Note: the PDK is modified. The flow below ran on IHP SG13G2 with a modified .lib file, in which the cells' delays, pin capacitances and power were randomly rescaled. The results are therefore not those of the original IHP SG13G2. The other PDK files (.lef, .gds, wire RC) are unchanged.

$ cat config.mk
export PLATFORM = ihp-sg13g2
export DESIGN_NAME = tree_driver
export DESIGN_NICKNAME = d
export VERILOG_FILES = /design/src/rtl/tree_drv_pkg.sv /design/src/rtl/drv_watchdog.sv /design/src/rtl/tree_driver.sv
export SDC_FILE = /design/constraint.sdc
export NUM_CORES = 1
export LEC_CHECK = 0
export BUFFER_PORTS_ARGS = -buffer_cell sg13g2_buf_2
export CORE_ASPECT_RATIO = 1.1
export CORE_UTILIZATION = 35
export DETAILED_ROUTE_END_ITERATION = 8
export GPL_ROUTABILITY_DRIVEN = 0
export LIB_FILES = /design/modified/sg13g2_stdcell_typ_1p20V_25C.lib
export PLACE_DENSITY = 0.69
export SLEW_MARGIN = 20
export SYNTH_ARGS = -nofsm -noshare
export SYNTH_HDL_FRONTEND = slang
export SYNTH_SLANG_ARGS = --single-unit
$ cat constraint.sdc
create_clock -name CLK -period 3.31 [get_ports CLK]
set_input_delay 0.1655 -clock CLK [delete_from_list [all_inputs] [get_ports CLK]]
set_output_delay 0.1655 -clock CLK [all_outputs]
set_load 0.02 [all_outputs]
$ cat src/rtl/tree_drv_pkg.sv
// tree_drv_pkg: shared types and constants for the tree root ST/RD initiator.
package tree_drv_pkg;
    localparam int DEF_WIDTH = 16;
    localparam int STATE_W   = 3;
    localparam int GCNT_W    = 4;

    typedef enum logic [STATE_W-1:0] {
        S_IDLE,
        S_START,
        S_GUARD,
        S_WAIT,
        S_HOLD
    } state_e;
endpackage

$ cat src/rtl/drv_watchdog.sv
// drv_watchdog: saturating cycle counter that flags a root which never reports done.
module drv_watchdog #(
    parameter int TIMEOUT_CYC = 1024
) (
    input  logic clk,
    input  logic rst,
    input  logic clr,
    input  logic en,
    output logic expired
);
    localparam int CW = TIMEOUT_CYC > 0 ? $clog2(TIMEOUT_CYC + 1) : 1;
    localparam logic [CW-1:0] LIM = CW'(TIMEOUT_CYC);

    logic [CW-1:0] cnt_q, cnt_d;

    always_comb begin
        cnt_d = clr ? '0 : (en && cnt_q != LIM) ? cnt_q + CW'(1) : cnt_q;
    end

    always_ff @(posedge clk or posedge rst) begin
        if (rst) cnt_q <= '0;
        else     cnt_q <= cnt_d;
    end

    // A zero limit disables the watchdog entirely.
    assign expired = TIMEOUT_CYC != 0 && cnt_q == LIM;
endmodule

$ cat src/rtl/tree_driver.sv
// tree_driver: accepts operand triples, runs one ST/RD job on a tree root,
// and returns the captured result (or a timeout error) on a valid/ready stream.
module tree_driver
    import tree_drv_pkg::*;
#(
    parameter int WIDTH       = DEF_WIDTH,
    parameter int GUARD       = 1,
    parameter int TIMEOUT_CYC = 1024
) (
    input  logic             CLK,
    input  logic             RST,
    input  logic             IN_VALID,
    output logic             IN_READY,
    input  logic [WIDTH-1:0] A0,
    input  logic [WIDTH-1:0] A1,
    input  logic [WIDTH-1:0] A2,
    output logic             ST,
    output logic [WIDTH-1:0] IN0,
    output logic [WIDTH-1:0] IN1,
    output logic [WIDTH-1:0] IN2,
    input  logic             RD,
    input  logic [WIDTH-1:0] RES,
    output logic             OUT_VALID,
    input  logic             OUT_READY,
    output logic [WIDTH-1:0] OUT_RES,
    output logic             OUT_ERR
);
    state_e            state_q, state_d;
    logic [GCNT_W-1:0] gcnt_q, gcnt_d;
    logic [WIDTH-1:0]  in0_q, in0_d, in1_q, in1_d, in2_q, in2_d;
    logic [WIDTH-1:0]  out_res_q, out_res_d;
    logic              st_q, st_d, out_valid_q, out_valid_d, out_err_q, out_err_d;
    logic              accept, sample, done, expired, wd_en;

    assign IN_READY = state_q == S_IDLE && !RST;
    assign accept   = IN_VALID && IN_READY;
    // The final guard edge already looks at RD, so RD is first sampled GUARD edges after the ST cycle.
    assign sample   = state_q == S_WAIT || (state_q == S_GUARD && gcnt_q == '0);
    assign done     = sample && (RD || expired);
    assign wd_en    = state_q inside {S_START, S_GUARD, S_WAIT};

    drv_watchdog #(.TIMEOUT_CYC(TIMEOUT_CYC)) u_wd (
        .clk     (CLK),
        .rst     (RST),
        .clr     (accept),
        .en      (wd_en),
        .expired (expired)
    );

    always_comb begin
        state_d = state_q;
        case (state_q)
            S_IDLE:  state_d = accept ? S_START : S_IDLE;
            S_START: state_d = S_GUARD;
            S_GUARD: state_d = done ? S_HOLD : (gcnt_q == '0 ? S_WAIT : S_GUARD);
            S_WAIT:  state_d = done ? S_HOLD : S_WAIT;
            S_HOLD:  state_d = OUT_READY ? S_IDLE : S_HOLD;
            default: state_d = S_IDLE;
        endcase
        gcnt_d      = state_q == S_START ? GCNT_W'(GUARD - 1) :
                      (state_q == S_GUARD && gcnt_q != '0) ? gcnt_q - GCNT_W'(1) : gcnt_q;
        st_d        = accept;
        in0_d       = accept ? A0 : in0_q;
        in1_d       = accept ? A1 : in1_q;
        in2_d       = accept ? A2 : in2_q;
        // RD beats a simultaneous timeout.
        out_res_d   = done ? (RD ? RES : '0) : out_res_q;
        out_err_d   = done ? !RD : out_err_q;
        out_valid_d = state_d == S_HOLD;
    end

    always_ff @(posedge CLK or posedge RST) begin
        if (RST) begin
            state_q     <= S_IDLE;
            gcnt_q      <= '0;
            st_q        <= 1'b0;
            in0_q       <= '0;
            in1_q       <= '0;
            in2_q       <= '0;
            out_valid_q <= 1'b0;
            out_res_q   <= '0;
            out_err_q   <= 1'b0;
        end else begin
            state_q     <= state_d;
            gcnt_q      <= gcnt_d;
            st_q        <= st_d;
            in0_q       <= in0_d;
            in1_q       <= in1_d;
            in2_q       <= in2_d;
            out_valid_q <= out_valid_d;
            out_res_q   <= out_res_d;
            out_err_q   <= out_err_d;
        end
    end

    assign ST        = st_q;
    assign IN0       = in0_q;
    assign IN1       = in1_q;
    assign IN2       = in2_q;
    assign OUT_VALID = out_valid_q;
    assign OUT_RES   = out_res_q;
    assign OUT_ERR   = out_err_q;
endmodule

$ cat ihp-sg13g2_excerpts/config.mk
# Excerpt of ihp-sg13g2/config.mk
# The design's config.mk overrides what is set with ?=.
export DONT_USE_CELLS += \
sg13g2_lgcp_1 \
sg13g2_sighold \
sg13g2_slgcp_1 \
sg13g2_dfrbp_2
export IO_PLACER_V ?= Metal2
export IO_PLACER_H ?= Metal3
export CORE_MARGIN ?= 17.5
export PLACE_DENSITY ?= 0.65
export MIN_ROUTING_LAYER    ?= Metal2
export MAX_ROUTING_LAYER    ?= Metal5
$ cat ihp-sg13g2_excerpts/tech.lef
# Excerpt of ihp-sg13g2/lef/sg13g2_tech.lef
LAYER Metal1
  TYPE ROUTING ;
  DIRECTION HORIZONTAL ;
  PITCH 0.42 ;
  WIDTH 0.16 ;
END Metal1
LAYER Metal2
  TYPE ROUTING ;
  DIRECTION VERTICAL ;
  PITCH 0.48 ;
  WIDTH 0.20 ;
END Metal2
LAYER Metal3
  TYPE ROUTING ;
  DIRECTION HORIZONTAL ;
  PITCH 0.42 ;
  WIDTH 0.20 ;
END Metal3
LAYER Metal4
  TYPE ROUTING ;
  DIRECTION VERTICAL ;
  PITCH 0.48 ;
  WIDTH 0.20 ;
END Metal4
LAYER Metal5
  TYPE ROUTING ;
  DIRECTION HORIZONTAL ;
  PITCH 0.42 ;
  WIDTH 0.20 ;
END Metal5
# Excerpt of ihp-sg13g2/lef/sg13g2_stdcell.lef
SITE CoreSite
  CLASS CORE ;
  SIZE 0.48 BY 3.78 ;
END CoreSite
$ cat ihp-sg13g2_excerpts/setRC.tcl
# Excerpt of ihp-sg13g2/setRC.tcl
# Resistance in kohm and capacitance in pF, per um of wire. Final timing uses extracted values instead.
set_layer_rc -layer Metal2 -resistance 2.53519E-03 -capacitance 1.69121E-04
set_layer_rc -layer Metal3 -resistance 1.54329E-03 -capacitance 1.82832E-04
set_layer_rc -layer Metal4 -resistance 6.31424E-04 -capacitance 1.66454E-04
set_layer_rc -layer Metal5 -resistance 6.84051E-04 -capacitance 8.57431E-05
set_wire_rc -signal -resistance 2.07259E-03 -capacitance 1.73072E-04
set_wire_rc -clock -resistance 2.48603E-03 -capacitance 1.44812E-04
$ cat ihp-sg13g2_excerpts/modified/cells.lib
/* modified .lib: these are not the original PDK's values */
/* An excerpt, not the whole library; the values are the modified ones that the flow read. It holds,
   for a selection of cell families, the type with the most instances after synthesis (run 1). It
   also covers part of the worst setup path after layout (run 1). Delay tables are given for some
   arcs of that path, cut to the rows and columns near its slews and loads. Where several tables fit
   an arc's edges, the slowest sets its delay; tables that set no delay on this path are left out.
   Further tables are examples, with their first few index points only. Everything else is left out.
   */
/* /design/modified/sg13g2_stdcell_typ_1p20V_25C.lib (modified) */
library (sg13g2_stdcell_typ_1p20V_25C) {
  delay_model : table_lookup;
  capacitive_load_unit (1,pf);
  leakage_power_unit : "1pW";
  time_unit : "1ns";
  voltage_unit : "1V";
  nom_voltage : 1.2;
  power_lut_template (POWER_7x7ds1) {
    variable_1 : input_transition_time;
    variable_2 : total_output_net_capacitance;
  }
  lu_table_template (TIMING_DELAY_7x7ds1) {
    variable_1 : input_net_transition;
    variable_2 : total_output_net_capacitance;
  }
  power_lut_template (passive_POWER_7x1ds1) {
    variable_1 : input_transition_time;
  }
  cell (sg13g2_a21oi_1) {
    area : 9.072;
    cell_leakage_power : 130.504;
    pin (Y) {
      direction : "output";
      function : "!((A1*A2)+B1)";
      timing () {
        related_pin : "A1";
        timing_sense : negative_unate;
        timing_type : combinational;
        cell_rise (TIMING_DELAY_7x7ds1) {
          index_1 ("0.0186, 0.0966");
          index_2 ("0.001, 0.0234");
          values ( \
            "0.0361209, 0.137601", \
            "0.0559388, 0.162595" \
          );
        }
      }
    }
    pin (A1) {
      direction : "input";
      capacitance : 0.00388796;
      rise_capacitance : 0.00385184;
      fall_capacitance : 0.00392408;
    }
    pin (A2) {
      direction : "input";
      capacitance : 0.00393384;
      rise_capacitance : 0.00399361;
      fall_capacitance : 0.00387408;
    }
    pin (B1) {
      direction : "input";
      capacitance : 0.00371299;
      rise_capacitance : 0.00380395;
      fall_capacitance : 0.00362205;
    }
  }
  cell (sg13g2_and2_1) {
    area : 9.072;
    cell_leakage_power : 77.0616;
    pin (X) {
      direction : "output";
      function : "(A*B)";
      timing () {
        related_pin : "A";
        timing_sense : positive_unate;
        timing_type : combinational;
        cell_rise (TIMING_DELAY_7x7ds1) {
          index_1 ("0.0186, 0.0966, 0.174");
          index_2 ("0.001, 0.0234");
          values ( \
            "0.0483972, 0.0986099", \
            "0.0718957, 0.122819", \
            "0.087316, 0.138842" \
          );
        }
      }
    }
    pin (A) {
      direction : "input";
      capacitance : 0.00264426;
      rise_capacitance : 0.00264614;
      fall_capacitance : 0.00264237;
    }
    pin (B) {
      direction : "input";
      capacitance : 0.00263756;
      rise_capacitance : 0.00269308;
      fall_capacitance : 0.00258205;
    }
  }
  cell (sg13g2_buf_1) {
    area : 7.2576;
    pin (X) {
      direction : "output";
      function : "A";
      timing () {
        related_pin : "A";
        timing_sense : positive_unate;
        timing_type : combinational;
        cell_fall (TIMING_DELAY_7x7ds1) {
          index_1 ("0.174, 0.3294, 0.6408");
          index_2 ("0.039, 0.0648, 0.108, 0.18");
          values ( \
            "0.220359, 0.284288, 0.390793, 0.568191", \
            "0.254803, 0.318802, 0.425343, 0.602985", \
            "0.30222, 0.366067, 0.472236, 0.649423" \
          );
        }
      }
    }
    pin (A) {
      direction : "input";
      capacitance : 0.00210495;
      rise_capacitance : 0.00213224;
      fall_capacitance : 0.00207767;
    }
  }
  cell (sg13g2_buf_2) {
    area : 9.072;
    cell_leakage_power : 147.051;
    pin (X) {
      direction : "output";
      function : "A";
    }
    pin (A) {
      direction : "input";
      capacitance : 0.00243591;
      rise_capacitance : 0.00247659;
      fall_capacitance : 0.00239523;
    }
  }
  cell (sg13g2_dfrbpq_1) {
    area : 48.9888;
    cell_leakage_power : 265.468;
    pin (Q) {
      direction : "output";
      function : "IQ";
      timing () {
        related_pin : "CLK";
        timing_sense : non_unate;
        timing_type : rising_edge;
        cell_fall (TIMING_DELAY_7x7ds1) {
          index_1 ("0.0186, 0.0966");
          index_2 ("0.0234, 0.039, 0.0648");
          values ( \
            "0.184024, 0.214483, 0.264756", \
            "0.217231, 0.247811, 0.298057" \
          );
        }
      }
    }
    pin (CLK) {
      direction : "input";
      capacitance : 0.0034898;
      rise_capacitance : 0.00374138;
      fall_capacitance : 0.00319628;
      internal_power () {
        rise_power (passive_POWER_7x1ds1) {
          index_1 ("0.0186, 0.0966");
          values ( \
            "0.0119305, 0.0115133" \
          );
        }
      }
    }
    pin (D) {
      direction : "input";
      capacitance : 0.00178872;
      rise_capacitance : 0.00177601;
      fall_capacitance : 0.00180145;
    }
    pin (RESET_B) {
      direction : "input";
      capacitance : 0.00640919;
      rise_capacitance : 0.0064217;
      fall_capacitance : 0.00639876;
    }
    ff (IQ,IQN) {
      clear : "RESET_B'";
      clocked_on : "CLK";
      next_state : "D";
    }
  }
  cell (sg13g2_inv_1) {
    area : 5.4432;
    cell_leakage_power : 32.7617;
    pin (Y) {
      direction : "output";
      function : "!(A)";
      timing () {
        related_pin : "A";
        timing_sense : negative_unate;
        timing_type : combinational;
        cell_rise (TIMING_DELAY_7x7ds1) {
          index_1 ("0.0186, 0.0966");
          index_2 ("0.001, 0.0234, 0.039");
          values ( \
            "0.0160405, 0.0662196, 0.0999469", \
            "0.0310701, 0.0993556, 0.134427" \
          );
        }
      }
    }
    pin (A) {
      direction : "input";
      capacitance : 0.00329757;
      rise_capacitance : 0.00335708;
      fall_capacitance : 0.00323807;
    }
  }
  cell (sg13g2_mux2_1) {
    area : 18.144;
    cell_leakage_power : 145.34;
    pin (X) {
      direction : "output";
      function : "(!S*A0)+(S*A1)";
      timing () {
        related_pin : "S";
        timing_sense : negative_unate;
        timing_type : combinational;
        when : "(A0 * !A1)";
        cell_rise (TIMING_DELAY_7x7ds1) {
          index_1 ("0.174, 0.3294");
          index_2 ("0.001, 0.0234");
          values ( \
            "0.152616, 0.215004", \
            "0.179071, 0.241517" \
          );
        }
      }
      internal_power () {
        related_pin : "S";
        rise_power (POWER_7x7ds1) {
          index_1 ("0.0186, 0.0966, 0.174");
          index_2 ("0.001, 0.0234");
          values ( \
            "0.0108014, 0.0112543", \
            "0.0106927, 0.0111226", \
            "0.0106555, 0.0110012" \
          );
        }
      }
    }
    pin (A0) {
      direction : "input";
      capacitance : 0.00367033;
      rise_capacitance : 0.00372637;
      fall_capacitance : 0.00361427;
    }
    pin (A1) {
      direction : "input";
      capacitance : 0.00380769;
      rise_capacitance : 0.00386351;
      fall_capacitance : 0.00375186;
    }
    pin (S) {
      direction : "input";
      capacitance : 0.00666641;
      rise_capacitance : 0.0067275;
      fall_capacitance : 0.00660532;
    }
  }
  cell (sg13g2_nand2_1) {
    area : 7.2576;
    cell_leakage_power : 55.247;
    pin (Y) {
      direction : "output";
      function : "!(A*B)";
      timing () {
        related_pin : "B";
        timing_sense : negative_unate;
        timing_type : combinational;
        cell_fall (TIMING_DELAY_7x7ds1) {
          index_1 ("0.0966, 0.174, 0.3294");
          index_2 ("0.0648, 0.108, 0.18");
          values ( \
            "0.338397, 0.516514, 0.813421", \
            "0.374679, 0.553099, 0.849895", \
            "0.442572, 0.624861, 0.922376" \
          );
        }
      }
    }
    pin (A) {
      direction : "input";
      capacitance : 0.00337654;
      rise_capacitance : 0.00342534;
      fall_capacitance : 0.00332774;
    }
    pin (B) {
      direction : "input";
      capacitance : 0.0034844;
      rise_capacitance : 0.00362236;
      fall_capacitance : 0.00334643;
    }
  }
  cell (sg13g2_nor2_1) {
    area : 7.2576;
    cell_leakage_power : 82.0943;
    pin (Y) {
      direction : "output";
      function : "!(A+B)";
    }
    pin (A) {
      direction : "input";
      capacitance : 0.00386166;
      rise_capacitance : 0.00382547;
      fall_capacitance : 0.00389786;
    }
    pin (B) {
      direction : "input";
      capacitance : 0.00370721;
      rise_capacitance : 0.00380082;
      fall_capacitance : 0.00361358;
    }
  }
  cell (sg13g2_nor4_1) {
    area : 10.8864;
    pin (Y) {
      direction : "output";
      function : "!(A+B+C+D)";
      timing () {
        related_pin : "C";
        timing_sense : negative_unate;
        timing_type : combinational;
        cell_rise (TIMING_DELAY_7x7ds1) {
          index_1 ("0.0186, 0.0966");
          index_2 ("0.001, 0.0234");
          values ( \
            "0.0761525, 0.284347", \
            "0.0948215, 0.304502" \
          );
        }
      }
    }
    pin (A) {
      direction : "input";
      capacitance : 0.00379317;
      rise_capacitance : 0.00374955;
      fall_capacitance : 0.00383678;
    }
    pin (B) {
      direction : "input";
      capacitance : 0.00381381;
      rise_capacitance : 0.00380221;
      fall_capacitance : 0.00382539;
    }
    pin (C) {
      direction : "input";
      capacitance : 0.00377486;
      rise_capacitance : 0.00379244;
      fall_capacitance : 0.00375727;
    }
    pin (D) {
      direction : "input";
      capacitance : 0.00359739;
      rise_capacitance : 0.00371406;
      fall_capacitance : 0.00348073;
    }
  }
  cell (sg13g2_o21ai_1) {
    area : 9.072;
    cell_leakage_power : 77.2504;
    pin (Y) {
      direction : "output";
      function : "!((A1+A2)*B1)";
      timing () {
        related_pin : "A1";
        timing_sense : negative_unate;
        timing_type : combinational;
        cell_rise (TIMING_DELAY_7x7ds1) {
          index_1 ("0.0186, 0.0966, 0.174");
          index_2 ("0.001, 0.0234");
          values ( \
            "0.0621626, 0.207973", \
            "0.0886739, 0.23811", \
            "0.105912, 0.263901" \
          );
        }
      }
      internal_power () {
        related_pin : "B1";
        rise_power (POWER_7x7ds1) {
          index_1 ("0.0186, 0.0966");
          index_2 ("0.001, 0.0234, 0.039");
          values ( \
            "0.00184697, 0.00240706, 0.00239875", \
            "0.00167971, 0.00214965, 0.00219215" \
          );
        }
      }
    }
    pin (A1) {
      direction : "input";
      capacitance : 0.00411329;
      rise_capacitance : 0.0042263;
      fall_capacitance : 0.00400028;
    }
    pin (A2) {
      direction : "input";
      capacitance : 0.00407553;
      rise_capacitance : 0.0043036;
      fall_capacitance : 0.00384747;
    }
    pin (B1) {
      direction : "input";
      capacitance : 0.00391575;
      rise_capacitance : 0.00402554;
      fall_capacitance : 0.00380596;
    }
  }
  cell (sg13g2_or4_1) {
    area : 14.5152;
    cell_leakage_power : 122.868;
    pin (X) {
      direction : "output";
      function : "(A+B+C+D)";
      timing () {
        related_pin : "A";
        timing_sense : positive_unate;
        timing_type : combinational;
        cell_rise (TIMING_DELAY_7x7ds1) {
          index_1 ("0.0186, 0.0966, 0.174");
          index_2 ("0.001, 0.0234, 0.039");
          values ( \
            "0.0790335, 0.160513, 0.21221", \
            "0.129437, 0.210738, 0.262452", \
            "0.164267, 0.247013, 0.298538" \
          );
        }
      }
    }
    pin (A) {
      direction : "input";
      capacitance : 0.00279488;
      rise_capacitance : 0.0028091;
      fall_capacitance : 0.00278065;
    }
    pin (B) {
      direction : "input";
      capacitance : 0.00269692;
      rise_capacitance : 0.00273483;
      fall_capacitance : 0.00265902;
    }
    pin (C) {
      direction : "input";
      capacitance : 0.00266154;
      rise_capacitance : 0.0027166;
      fall_capacitance : 0.00260649;
    }
    pin (D) {
      direction : "input";
      capacitance : 0.00257287;
      rise_capacitance : 0.0026855;
      fall_capacitance : 0.00246025;
    }
  }
  cell (sg13g2_xnor2_1) {
    area : 14.5152;
    cell_leakage_power : 190.872;
    pin (Y) {
      direction : "output";
      function : "!(A^B)";
      timing () {
        related_pin : "A";
        timing_sense : non_unate;
        timing_type : combinational;
        cell_rise (TIMING_DELAY_7x7ds1) {
          index_1 ("0.0186, 0.0966, 0.174");
          index_2 ("0.001, 0.0234");
          values ( \
            "0.0456927, 0.156589", \
            "0.0688278, 0.18361", \
            "0.0831996, 0.206948" \
          );
        }
      }
    }
    pin (A) {
      direction : "input";
      capacitance : 0.00517205;
      rise_capacitance : 0.00520258;
      fall_capacitance : 0.00514151;
    }
    pin (B) {
      direction : "input";
      capacitance : 0.00468125;
      rise_capacitance : 0.00470084;
      fall_capacitance : 0.00466165;
    }
  }
}
# results with the modified .lib
Yosys cells after proc, flatten, opt, wreduce, memory -nomap -nowiden
Index checks and enable logic that the tools add are counted.
{"block": "totals", "regBits": 85, "in_bits": 69, "out_inout_bits": 68, "elab_cells": 46}
{"block": "classes", "add_sub_neg": 2, "n_eq_ne": 7, "muxes": 11, "n_reduce_logical": 16}
{"op": "11-bit 2-to-1 mux", "n": 2}
{"op": "16-bit 2-to-1 mux", "n": 1}
{"op": "3-bit case mux with 5 select lines", "n": 1}
{"op": "11-bit by 1-bit adder with 11-bit output (second input constant)", "n": 1}
{"op": "11-bit == test (second input constant)", "n": 1}
{"op": "11-bit != test (second input constant)", "n": 1}
{"op": "3-bit 2-to-1 mux", "n": 3}
{"op": "4-bit 2-to-1 mux", "n": 2}
{"op": "3-bit by 2-bit == test with 1-bit output (second input constant)", "n": 2}
{"op": "3-bit == test (second input constant)", "n": 2}
{"op": "1-bit logical AND", "n": 6}
{"op": "4-bit zero test", "n": 1}
{"op": "2-bit nonzero test", "n": 2}
{"op": "4-bit nonzero test", "n": 1}
{"op": "4-bit by 1-bit subtractor with 4-bit output (second input constant)", "n": 1}
{"op": "3-bit by 1-bit == test with 1-bit output (second input constant)", "n": 1}
{"op": "3-bit zero test", "n": 1}
{"op": "3-bit nonzero test", "n": 1}
{"op": "1-bit zero test", "n": 2}
{"op": "1-bit logical OR", "n": 2}
{"op": "1-bit 2-to-1 mux", "n": 2}

Depth between registers and ports, before layout
Gate-level depths: netlist (run 1).
{"block": "logic_depth", "depth_word": 7, "depth_mapped": 7}

Modules after synthesis
Synthesis (run 1) repeated with hierarchy kept, for this count alone.
{"block": "unflattened", "cells_unflattened": 297, "hier_area_um2": 6542.7}
{"module": "tree_driver", "instances": 1, "cells_each": 230, "area_each_um2": 5452.2}
{"module": "drv_watchdog", "instances": 1, "cells_each": 67, "area_each_um2": 1090.5}

Worst setup path before layout (run 1)
Ideal clock, no wire load.
{"block": "synth_timing", "kind": "register -> register", "from": "reg, netlist name OUT_VALID", "to": "reg in1_q[0] (netlist: IN1[0])", "setup_time_ns": 0.104, "arrival_ns": 1.156, "setup_slack_ns": 2.050, "path_stages_with_launch": 8, "path_buffers": 4, "synth_period_minus_slack_ns": 1.260, "path_cell_list": "dfrbpq_1 buf_4 nor4_1 nand2_1 buf_2 buf_8 buf_8 mux2_1"}
{"item": "end signal: assignment", "line": "tree_driver.sv:88", "source": "in1_q <= in1_d;"}
{"item": "end: declaration", "line": "tree_driver.sv:30", "source": "logic [WIDTH-1:0] in0_q, in0_d, in1_q, in1_d, in2_q, in2_d;"}

Worst setup path in the final report (run 1)
{"block": "layout_timing", "from": "reg state_q[0]", "to": "reg in0_q[12] (netlist: IN0[12])"}
{"block": "layout_via", "elab_chain_cells": 3}
{"item": "start: declaration", "line": "tree_driver.sv:28", "source": "state_e state_q, state_d;"}
{"item": "start signal: assignment", "line": "tree_driver.sv:84", "source": "state_q <= state_d;"}
{"item": "3-bit zero test", "line": "tree_driver.sv:35", "source": "assign IN_READY = state_q == S_IDLE && !RST;"}
{"item": "1-bit logical AND", "line": "tree_driver.sv:35"}
{"item": "1-bit logical AND", "line": "tree_driver.sv:36", "source": "assign accept = IN_VALID && IN_READY;"}
{"item": "end signal: assignment", "line": "tree_driver.sv:87", "source": "in0_q <= in0_d;"}
{"item": "end: declaration", "line": "tree_driver.sv:30"}
Every way passes these cells.
A chain may end at the register's enable or synchronous reset.

The excerpt's cells in the synthesized netlist (run 1)
{"cell_type": "dfrbpq_1", "n": 84, "area_um2": 4115.1}
{"cell_type": "mux2_1", "n": 49, "area_um2": 889.1}
{"cell_type": "o21ai_1", "n": 30, "area_um2": 272.2}
{"cell_type": "inv_1", "n": 27, "area_um2": 147.0}
{"cell_type": "nand2_1", "n": 21, "area_um2": 152.4}
{"cell_type": "nor2_1", "n": 13, "area_um2": 94.3}
{"cell_type": "nor4_1", "n": 7, "area_um2": 76.2}
{"cell_type": "a21oi_1", "n": 6, "area_um2": 54.4}
{"cell_type": "buf_2", "n": 6, "area_um2": 54.4}
{"cell_type": "xnor2_1", "n": 4, "area_um2": 58.1}
{"cell_type": "buf_1", "n": 3, "area_um2": 21.8}
{"cell_type": "or4_1", "n": 2, "area_um2": 29.0}
{"cell_type": "and2_1", "n": 2, "area_um2": 18.1}
{"cell_type": "types not in the excerpt (17)", "n": 44, "area_um2": 558.8}
{"cell_type": "all cells", "n": 298, "area_um2": 6540.8}

Cell delays on the worst setup path of the routed design (run 1)
Loads are pin plus wire capacitance. Wire resistance can move a delay away from a plain table lookup.
{"block": "layout_path_start", "kind": "register -> register", "launch_clk_at_ns": 0.3124}
{"cell_type": "dfrbpq_1", "pins": "CLK -> Q", "edge_in_out": "rise -> fall", "wire_delay_in_ns": 0.0000, "in_slew_ns": 0.0335, "load_pF": 0.0320, "cell_delay_ns": 0.2070}
{"cell_type": "nor4_1", "pins": "C -> Y", "edge_in_out": "fall -> rise", "wire_delay_in_ns": 0.0003, "in_slew_ns": 0.0910, "load_pF": 0.0080, "cell_delay_ns": 0.1594}
{"cell_type": "nand2_1", "pins": "B -> Y", "edge_in_out": "rise -> fall", "wire_delay_in_ns": 0.0001, "in_slew_ns": 0.1495, "load_pF": 0.0653, "cell_delay_ns": 0.3633}
{"cell_type": "buf_1", "pins": "A -> X", "edge_in_out": "fall -> fall", "wire_delay_in_ns": 0.0013, "in_slew_ns": 0.3767, "load_pF": 0.0498, "cell_delay_ns": 0.2879}
{"cell_type": "buf_1", "pins": "A -> X", "edge_in_out": "fall -> fall", "wire_delay_in_ns": 0.0004, "in_slew_ns": 0.1784, "load_pF": 0.0664, "cell_delay_ns": 0.2889}
{"cell_type": "mux2_1", "pins": "S -> X", "edge_in_out": "fall -> rise", "wire_delay_in_ns": 0.0006, "in_slew_ns": 0.2322, "load_pF": 0.0039, "cell_delay_ns": 0.1705}
{"block": "layout_path_end", "arrival_ns": 1.7921, "t_required_ns": 3.5238, "setup_slack_ns": 1.7316}

# results with the modified .lib
==> flow_metrics.env, run 1 <==
export IMPL_row_count=37
export IMPL_cts_root_buf="buf_8"
export IMPL_drc=0
export IMPL_num_vias=2716
export IMPL_core_mm2=0.0182
export IMPL_io_pins=137
export IMPL_syn_inst=298
export IMPL_layout_min_cycle_time_ns=1.58
export IMPL_power_leakage_uw=0.443
export IMPL_synth_most_common_cell="dfrbpq_1"
export IMPL_dieArea_mm2=0.0295
export IMPL_ant_nets=0
export IMPL_post_route_period_util_pct=47.7
export IMPL_worstSetupPathType="reg -> reg"
export IMPL_cts_setup_buffers=0
export IMPL_synth_top_area_share_pct=62.9
export IMPL_antenna_cells=0
export IMPL_avgSynthCellArea_um2=21.9
export IMPL_slew_headroom_pct=84.7
export IMPL_tap_cells=0
export IMPL_worstPathArrival_ns=1.79
export IMPL_portBuffers=136
export IMPL_grt_pass1_vias=2925
export IMPL_drt_iter0_drc=109
export IMPL_end_kind="flop"
export IMPL_drv_fanout=1
export IMPL_synth_flop_cell="dfrbpq_1"
export IMPL_track_usage_pct=6.29
export IMPL_syn_area_mm2=0.00654
export IMPL_ir_drop_mv=6.93
export IMPL_antenna_found_initial=0
export IMPL_fin_ws_ns=1.73
export IMPL_status="finished, violations left"
export IMPL_dp_slack_ns=1.71
export IMPL_gr_total_overflow=0
export IMPL_clock_latency_ns=0.32
export IMPL_cp_required_ns=3.52
export IMPL_drv_cap=0
export IMPL_cts_tree="built"
export IMPL_worstPathMaxFanout=8
export IMPL_routedWlPerCell_um=28.7
export IMPL_synth_commonest_cells="84 x dfrbpq_1, 49 x mux2_1, 30 x o21ai_1"
export IMPL_hpwlAfterDp_um=10900
export IMPL_clkSinkCount=84
export IMPL_path_clk_slew_ns=0.03
export IMPL_maxSlewViolCount=0
export IMPL_wirelength_um=13800
export IMPL_worst_slew_pin_slew_ns=0.385
export IMPL_max_clock_freq_ghz=0.634
export IMPL_start_kind="flop"
export IMPL_clock_skew_ns=0.00431
export IMPL_seq_area_frac_synth_pct=62.9
export IMPL_finalSetupViolations=0
export IMPL_grt_pass1_wl_um=20500
export IMPL_via_per_inst=5.65
export IMPL_start_util_pct=36.0
export IMPL_violations="fanout limit"
export IMPL_hold_violations=0
export IMPL_yosysTopAreaCell="dfrbpq_1"
export IMPL_power_density_mw_per_mm2=512
export IMPL_synth_seq_cells=84
export IMPL_yosys_warnings=1
export IMPL_rsz0062_at_grt="false"
export IMPL_drive_above_1_share_pct=34.9
export IMPL_hold_class="in -> reg"
export IMPL_synth_area_leaders="dfrbpq_1 63%, mux2_1 14%, o21ai_1 4.2%"
export IMPL_htree_num_levels=4
export IMPL_cts_buffer_depth=2
export IMPL_cts_buffers=17
export IMPL_final_nets=540
export IMPL_synth_cell_types=30
export IMPL_first_pass_iters=4
export IMPL_setup_tns_ns=0
export IMPL_die_h_um=178
export IMPL_die_x_um=165
export IMPL_syn_nets=367
export IMPL_syn_to_final_growth_pct=33.6
export IMPL_grt_max_degree=17
==> registers in the layout (all words and copies together), names as in the netlist <==
signal and count:
IN1 16, OUT_RES 16, IN0 16, OUT_VALID 1, ST 1, gcnt_q 4, state_q 2, IN2 16
u_wd.cnt_q 11, OUT_ERR 1
==> repair_timing <==
action	CTS	global route
hold endpoints to repair	1	3
resized for setup	0	0
hold buffers	1	3
==> worst max-delay path, stage by stage, from the launching register on <==
cell,delay [ns]
dfrbpq_1,0.21
nor4_1,0.16
nand2_1,0.36
buf_1,0.29
buf_1,0.29
mux2_1,0.17
==> path summary, 6_finish.rpt <==
| kind | startpoint | endpoint | slack, ns | depth (start not counted) |
|---|---|---|---|---|
| worst min register to register | OUT_ERR$_DFFE_PP0P_ | OUT_ERR$_DFFE_PP0P_ | 0.26 | 2 |
| max in group asynchronous | RST | IN1[6]$_DFFE_PP0P_ | 2.22 | 5 |
| worst max-delay path | state_q[0]$_DFF_PP0_ | IN0[12]$_DFFE_PP0P_ | 1.73 | 5 |
| worst max register to register | state_q[0]$_DFF_PP0_ | IN0[12]$_DFFE_PP0P_ | 1.73 | 5 |
| min in group asynchronous | RST | OUT_RES[2]$_DFFE_PP0P_ | 0.32 | 3 |
| worst min-delay path | RES[14] | OUT_RES[14]$_DFFE_PP0P_ | 0.02 | 3 |
==> power breakdown <==
group / switching, µW / internal (µW)
sequential: 172 / 2120
combinational: 609 / 489
clock: 351 / 734
total: 1130 / 3340
==> cell type report <==
cell class / instances / area, µm²
clock buffer: 29 / 924
fill: 1045 / 9450
inverter: 27 / 147
multi-input combinational: 170 / 2030
sequential: 84 / 4120
timing repair buffer: 171 / 1520
==> cell usage in the layout (no fill, tap or decap), types with 3 or more instances in the layout <==
cell type	netlist	final
o21ai_1	30	30
buf_16	1	16
nand3_1	4	4
xnor2_1	4	4
nor2b_1	4	4
nor2_1	13	13
a21oi_1	6	6
buf_1	3	31
dlygate4sd3_1	0	4
mux2_1	49	49
nor4_1	7	7
dfrbpq_1	84	84
xor2_1	3	3
buf_4	4	12
nand4_1	6	6
buf_2	6	136
inv_1	27	27
nand2_1	21	21
nor3_1	8	8
==> per-layer routing <==
metal | GRT usage [%] | wire (µm)
Metal2 | 16.5 | 7940
Metal3 | 9.33 | 5750
Metal4 | 0 | 135
Metal5 | 0 | 0
==> cells by family after synthesis <==
family | synth area share, %
xor gates and xnor gates | 1.55
DFF | 62.9
and+or+nand+nor | 9.90
AOI/OAI and AO/OA | 5.96
buffers and inverters | 6.07
muxes | 13.6
==> per-stage QoR <==
stage | cell area (µm²) | hold WS [ns] | total power [µW] | instances | utilization, %
CTS | 8690 | 0.000499 | 4510 | 478 | 47.8
global route | 8740 | 0.000331 | 4660 | 481 | 48.0
finish | 8740 | 0.0174 | 4470 | 481 | 48.0
global placement | 7750 | 0.246 | 3390 | 448 | 42.6
detailed placement | 7750 | 0.246 | 3410 | 448 | 42.6
floorplan | 6540 | 0.259 | 3020 | 298 | -
Note: power is estimated with default switching activity, not from simulation.
==> run 2, diff against run 1 <==
- ABC_AREA: not set -> 1
- PLACE_DENSITY: 0.69 -> 0.71
- clock period: 3.31 -> 1.3 ns (I/O delays scaled with it)
# results with the modified .lib
==> run 2 against run 1 <==
  * The flow still finishes with violations (fanout limit)
  * Largest cell class unchanged
  * Die area fell by 1.6%
  * Routed wire length rose by 4.3%
  * Critical path depth grew 3
  * Count of clock-buffer cells in the layout unchanged
  * Clock skew rose by 0.0023 ns
  * Non-clock buffer count up 62
  * Worst hold slack gained 0.087 ns
  * Register-to-register slack worse by 1.6 ns
  * Sequential power rose to 2.6 times the previous value
==> flow_metrics.env, run 2 <==
export IMPL_status="finished, violations left"
export IMPL_violations="fanout limit"
export IMPL_grt_max_degree=17
export IMPL_pwr_share_seq_pct=49.8
export IMPL_cts_tree="built"
export IMPL_drc=0
export IMPL_swShare_pct=25.6
export IMPL_synth_area_leaders="dfrbpq_1 64%, mux2_1 14%, a21o_1 3.2%"
export IMPL_start_util_pct=35.6
export IMPL_worstPathArrival_ns=1.38
export IMPL_rrSetupSlack_ns=0.15
export IMPL_hpwlAfterDp_um=9950
export IMPL_setup_tns_ns=0
export IMPL_wirelength_um=14400
export IMPL_syn_nets=350
export IMPL_finalSetupViolations=0
export IMPL_cts_buffers=17
export IMPL_p_int_uw=8920
export IMPL_switchingPower_uw=3060
export IMPL_syn_to_final_growth_pct=51.4
export IMPL_synth_cell_types=25
export IMPL_fin_ws_ns=0.141
export IMPL_hold_class="in -> reg"
export IMPL_clock_latency_ns=0.32
export IMPL_row_count=37
export IMPL_synth_seq_cells=84
export IMPL_dieArea_mm2=0.0290
export IMPL_ir_drop_mv=13.1
export IMPL_hold_start="IN_VALID"
export IMPL_synth_commonest_cells="84 x dfrbpq_1, 48 x mux2_1, 29 x inv_1"
export IMPL_start_kind="input port"
export IMPL_power_density_mw_per_mm2=1240
export IMPL_power_leakage_uw=0.421
export IMPL_rsz0062_at_grt="false"
export IMPL_syn_area_mm2=0.00641
export IMPL_drv_fanout=1
export IMPL_cts_buffer_depth=2
export IMPL_worstReg2RegStart="state_q[1]$_DFF_PP0_"
export IMPL_antenna_found_initial=0
export IMPL_maxSlewViolCount=0
export IMPL_via_per_inst=5.40
export IMPL_fillers=913
export IMPL_drt_iter0_drc=95
export IMPL_yosysTopAreaCell="dfrbpq_1"
export IMPL_min_to="state_q[0]$_DFF_PP0_"
export IMPL_synth_most_common_cell="dfrbpq_1"
export IMPL_syn_inst=281
export IMPL_final_cells=534
export IMPL_max_clock_freq_ghz=0.863
export IMPL_clock_skew_ns=0.00660
export IMPL_num_vias=2884
export IMPL_power_frac_clock_pct=23.1
export IMPL_final_nets=593
export IMPL_slew_headroom_pct=88.1
export IMPL_post_route_period_util_pct=89.1
export IMPL_r2r_end="IN2[4]$_DFFE_PP0P_"
export IMPL_seq_area_frac_synth_pct=64.2
export IMPL_comb_power_share_pct=27.1
export IMPL_antenna_cells=0
export IMPL_final_common_cell="buf_2"
export IMPL_gr_total_overflow=0
export IMPL_synth_flop_cell="dfrbpq_1"
export IMPL_placed_cells=438
export IMPL_tap_cells=0
export IMPL_cp_required_ns=1.52
export IMPL_drv_cap=0
export IMPL_worstSetupPathType="in -> reg"
export IMPL_grt_pass1_vias=3115
export IMPL_htree_num_levels=4
export IMPL_seqCellArea_mm2=0.00412
export IMPL_cts_setup_buffers=0
export IMPL_dp_slack_ns=0.159
export IMPL_die_x_um=164
export IMPL_worstPathMaxFanout=8
export IMPL_portBuffers=136
export IMPL_cts_root_buf="buf_8"
export IMPL_path_clk_slew_ns=0.03
export IMPL_yosys_warnings=1
export IMPL_end_kind="flop"
export IMPL_track_usage_pct=6.86
export IMPL_synth_top_area_share_pct=64.2
export IMPL_routedWlPerCell_um=27.0
export IMPL_drive_above_1_share_pct=33.7
export IMPL_worst_slew_pin_slew_ns=0.297
export IMPL_io_pins=137
export IMPL_hold_depth=5
export IMPL_ant_nets=0
export IMPL_core_mm2=0.0180
export IMPL_power_uw=12000
export IMPL_die_h_um=177
export IMPL_reg2regPathDepth=6
export IMPL_multi_input_area_mm2=0.00193
export IMPL_clkSinkCount=84
export IMPL_first_pass_iters=4
export IMPL_hold_violations=0
export IMPL_layout_common_cells="142 x buf_2, 84 x dfrbpq_1, 67 x dlygate4sd3_1, 48 x mux2_1, 28 x inv_1"
export IMPL_layout_min_cycle_time_ns=1.16
export IMPL_grt_pass1_wl_um=22000
export IMPL_avgSynthCellArea_um2=22.8
run 2: power by group through the flow:
stage / Combinational, µW / Sequential [µW] / Clock [µW]
3_3_place_gp: 3060 / 5980 / 0
6_report: 3250 / 5970 / 2770
2_1_floorplan: 1580 / 6490 / 0
4_1_cts: 3260 / 5980 / 2830
3_5_place_dp: 3140 / 6000 / 0
5_1_grt: 3530 / 6060 / 2920
run 2: repair_timing:
item,CTS,global route
resized for setup,0,0
hold endpoints to repair,71,0
hold buffers,67,0
run 2: final cells by class:
class | instances | share of cell area, %
Multi-Input combinational cell | 158 | 19.8
Timing Repair Buffer | 233 | 26.5
Inverter | 30 | 1.76
Sequential cell | 84 | 42.4
Clock buffer | 29 | 9.52
run 2: cells by family after synthesis:
| group | count (synthesis) | synth area share [%] |
|---|---|---|
| AO/OA/AOI/OAI | 38 | 6.43 |
| XOR/XNOR | 4 | 0.906 |
| buffers and inverters | 39 | 5.75 |
| flip-flops | 84 | 64.2 |
| multiplexers | 48 | 13.6 |
| AND/OR/NAND/NOR | 68 | 9.12 |
run 2: per-layer routing:
layer | vias to the layer above | track usage, % | share of wire, % | wire (µm)
Metal5 | - | 0 | 0 | 0
Metal4 | 0 | 0 | 0.81 | 117
Metal3 | 31 | 9.79 | 40 | 5820
Metal2 | 1348 | 18.6 | 59 | 8490
Metal1 | 1505 | - | - | -
run 2: worst max-delay path by stage:
stage | start | endpoint | slack (ns) | depth (start not counted)
floorplan | RST | IN0[0]$_DFFE_PP0P_ | 0.17 | 6
global placement | state_q[1]$_DFF_PP0_ | IN0[13]$_DFFE_PP0P_ | 0.21 | 6
detailed placement | state_q[1]$_DFF_PP0_ | IN2[5]$_DFFE_PP0P_ | 0.16 | 6
CTS | state_q[1]$_DFF_PP0_ | IN2[4]$_DFFE_PP0P_ | 0.14 | 6
global route | state_q[1]$_DFF_PP0_ | IN1[15]$_DFFE_PP0P_ | 0.04 | 6
finish | RST | IN2[4]$_DFFE_PP0P_ | 0.14 | 8
run 2: metrics by stage:
stage               hold WS [ns]  util [%]  cell area (µm²)
finish                     0.104      53.9             9710
detailed placement         0.237      42.7             7690
CTS                       0.0948      53.9             9710
floorplan                  0.171         -             6410
global placement           0.235      42.7             7690
global route               0.112      53.9             9710
run 2: worst max-delay path, stage by stage:
cell and delay, ns:
dlygate4sd3_1 0.40, buf_2 0.10, inv_4 0.06, nand3_1 0.12
nor2b_1 0.08, buf_2 0.16, buf_2 0.21, mux2_1 0.18
==> run 3, diff against run 2 <==
- CORE_ASPECT_RATIO: 1.1 -> 0.8
- RECOVER_POWER: not set -> 50
# results with the modified .lib
==> run 3 against run 2 <==
  * The flow still finishes with violations (fanout limit)
  * Die area is 0.17% higher
  * Setup slack worse by 0.00055 ns
  * Non-clock buffer count is 3 lower
  * Register-to-register slack hardly changed
  * Largest cell class unchanged
  * Largest power group unchanged
==> flow_metrics.env, run 3 (synthesis gave the netlist of run 2 again) <==
export IMPL_wl_metal3_um=6430
export IMPL_rsz0062_at_grt="false"
export IMPL_slew_headroom_pct=88.1
export IMPL_drt_iter0_drc=98
export IMPL_worstPathArrival_ns=1.38
export IMPL_grt_pass1_wl_um=21900
export IMPL_clkSinkCount=84
export IMPL_worst_slew_pin_slew_ns=0.300
export IMPL_via_per_inst=5.25
export IMPL_drive_above_1_share_pct=21.7
export IMPL_hold_class="in -> reg"
export IMPL_cts_tree="built"
export IMPL_start_util_pct=36.3
export IMPL_power_density_mw_per_mm2=1240
export IMPL_die_h_um=156
export IMPL_post_route_period_util_pct=89.2
export IMPL_portBuffers=136
export IMPL_die_x_um=186
export IMPL_maxSlewViolCount=0
export IMPL_end_kind="flop"
export IMPL_track_usage_pct=6.84
export IMPL_cts_setup_buffers=0
export IMPL_final_nets=590
export IMPL_cts_buffer_depth=2
export IMPL_syn_to_final_growth_pct=49.6
export IMPL_core_mm2=0.0177
export IMPL_io_pins=137
export IMPL_cts_root_buf="buf_8"
export IMPL_finalSetupViolations=0
export IMPL_layout_common_cells="84 x dfrbpq_1, 84 x buf_1, 76 x buf_2, 67 x dlygate4sd3_1, 48 x mux2_1"
export IMPL_clock_latency_ns=0.32
export IMPL_worstSetupPathType="in -> reg"
export IMPL_wirelength_um=14700
export IMPL_hpwlAfterDp_um=10700
export IMPL_first_pass_iters=4
export IMPL_antenna_cells=0
export IMPL_dieArea_mm2=0.0291
export IMPL_gr_total_overflow=0
export IMPL_cts_buffers=17
export IMPL_cp_required_ns=1.52
export IMPL_max_clock_freq_ghz=0.863
export IMPL_path_clk_slew_ns=0.03
export IMPL_fillers=926
export IMPL_grt_pass1_vias=3094
export IMPL_num_vias=2786
export IMPL_wl_metal2_um=8110
export IMPL_drc=0
export IMPL_routedWlPerCell_um=27.7
export IMPL_clock_skew_ns=0.00893
export IMPL_status="finished, violations left"
export IMPL_hold_violations=0
export IMPL_start_kind="input port"
export IMPL_wl_metal4_um=144
export IMPL_drv_cap=0
export IMPL_layout_min_cycle_time_ns=1.16
export IMPL_ant_nets=0
export IMPL_power_leakage_uw=0.406
export IMPL_final_cells=531
export IMPL_tap_cells=0
export IMPL_ir_drop_mv=12.9
export IMPL_row_count=31
export IMPL_antenna_found_initial=0
export IMPL_power_uw=11900
export IMPL_htree_num_levels=4
export IMPL_setup_tns_ns=0
export IMPL_worstPathMaxFanout=8
export IMPL_cts_resized=0
export IMPL_grt_max_degree=17
export IMPL_placed_cells=435
export IMPL_violations="fanout limit"
export IMPL_drv_fanout=1
-- run 3: per-stage QoR --
step                      utilization (%)  hold WS [ns]  instance area [µm²]  worst slack [ns]
after floorplan                         -         0.171                 6410             0.173
after global placement               43.6         0.232                 7690             0.201
after detailed placement             43.6         0.236                 7690             0.162
after CTS                            55.0        0.0737                 9710             0.144
after global routing                 54.3        0.0907                 9590            0.0682
final                                54.3        0.0854                 9590             0.141
-- run 3: cell type report --
cell class	instances	area (µm²)	share of cell area, %
clock buffers	29	924	9.63
multi-input cells	158	1930	20.1
inverters	30	171	1.78
flip-flops and latches	84	4120	42.9
repair buffers	230	2450	25.6
-- run 3: worst max-delay path, cell delays in order --
cell and delay (ns):
dlygate4sd3_1 0.40, buf_1 0.11, inv_4 0.05, nand3_1 0.12, nor2b_1 0.14, buf_8 0.14, buf_2 0.18, mux2_1 0.19
-- run 3: repair_timing --
| item | CTS | global route |
|---|---|---|
| setup endpoints to repair | 0 | 0 |
| hold buffers | 67 | 0 |
| hold endpoints to repair | 67 | 0 |
-- run 3: power breakdown --
part           total, µW  switching [µW]  internal [µW]
Clock               2790             918           1870
Sequential          5970             443           5530
Combinational       3120            1750           1370
-- run 3: worst paths after layout --
check	start	endpoint	slack, ns	cells after the start
max	RST	IN0[0]$_DFFE_PP0P_	0.14	8
min	IN_VALID	state_q[0]$_DFF_PP0_	0.09	5
max reg2reg	state_q[1]$_DFF_PP0_	IN0[0]$_DFFE_PP0P_	0.16	6
min reg2reg	gcnt_q[3]$_DFFE_PP0P_	gcnt_q[3]$_DFFE_PP0P_	0.24	2
max in group asynchronous	RST	u_wd.cnt_q[4]$_DFFE_PP0P_	0.22	5
min in group asynchronous	RST	IN0[2]$_DFFE_PP0P_	0.39	3
-- run 3: layer usage --
layer / GRT usage (%) / up-vias / share of wire (%)
Metal3: 10.6 / 31 / 44
Metal1: - / 1487 / -
Metal2: 17.5 / 1268 / 55
Metal5: 0 / - / 0
Metal4: 0 / 0 / 0.98
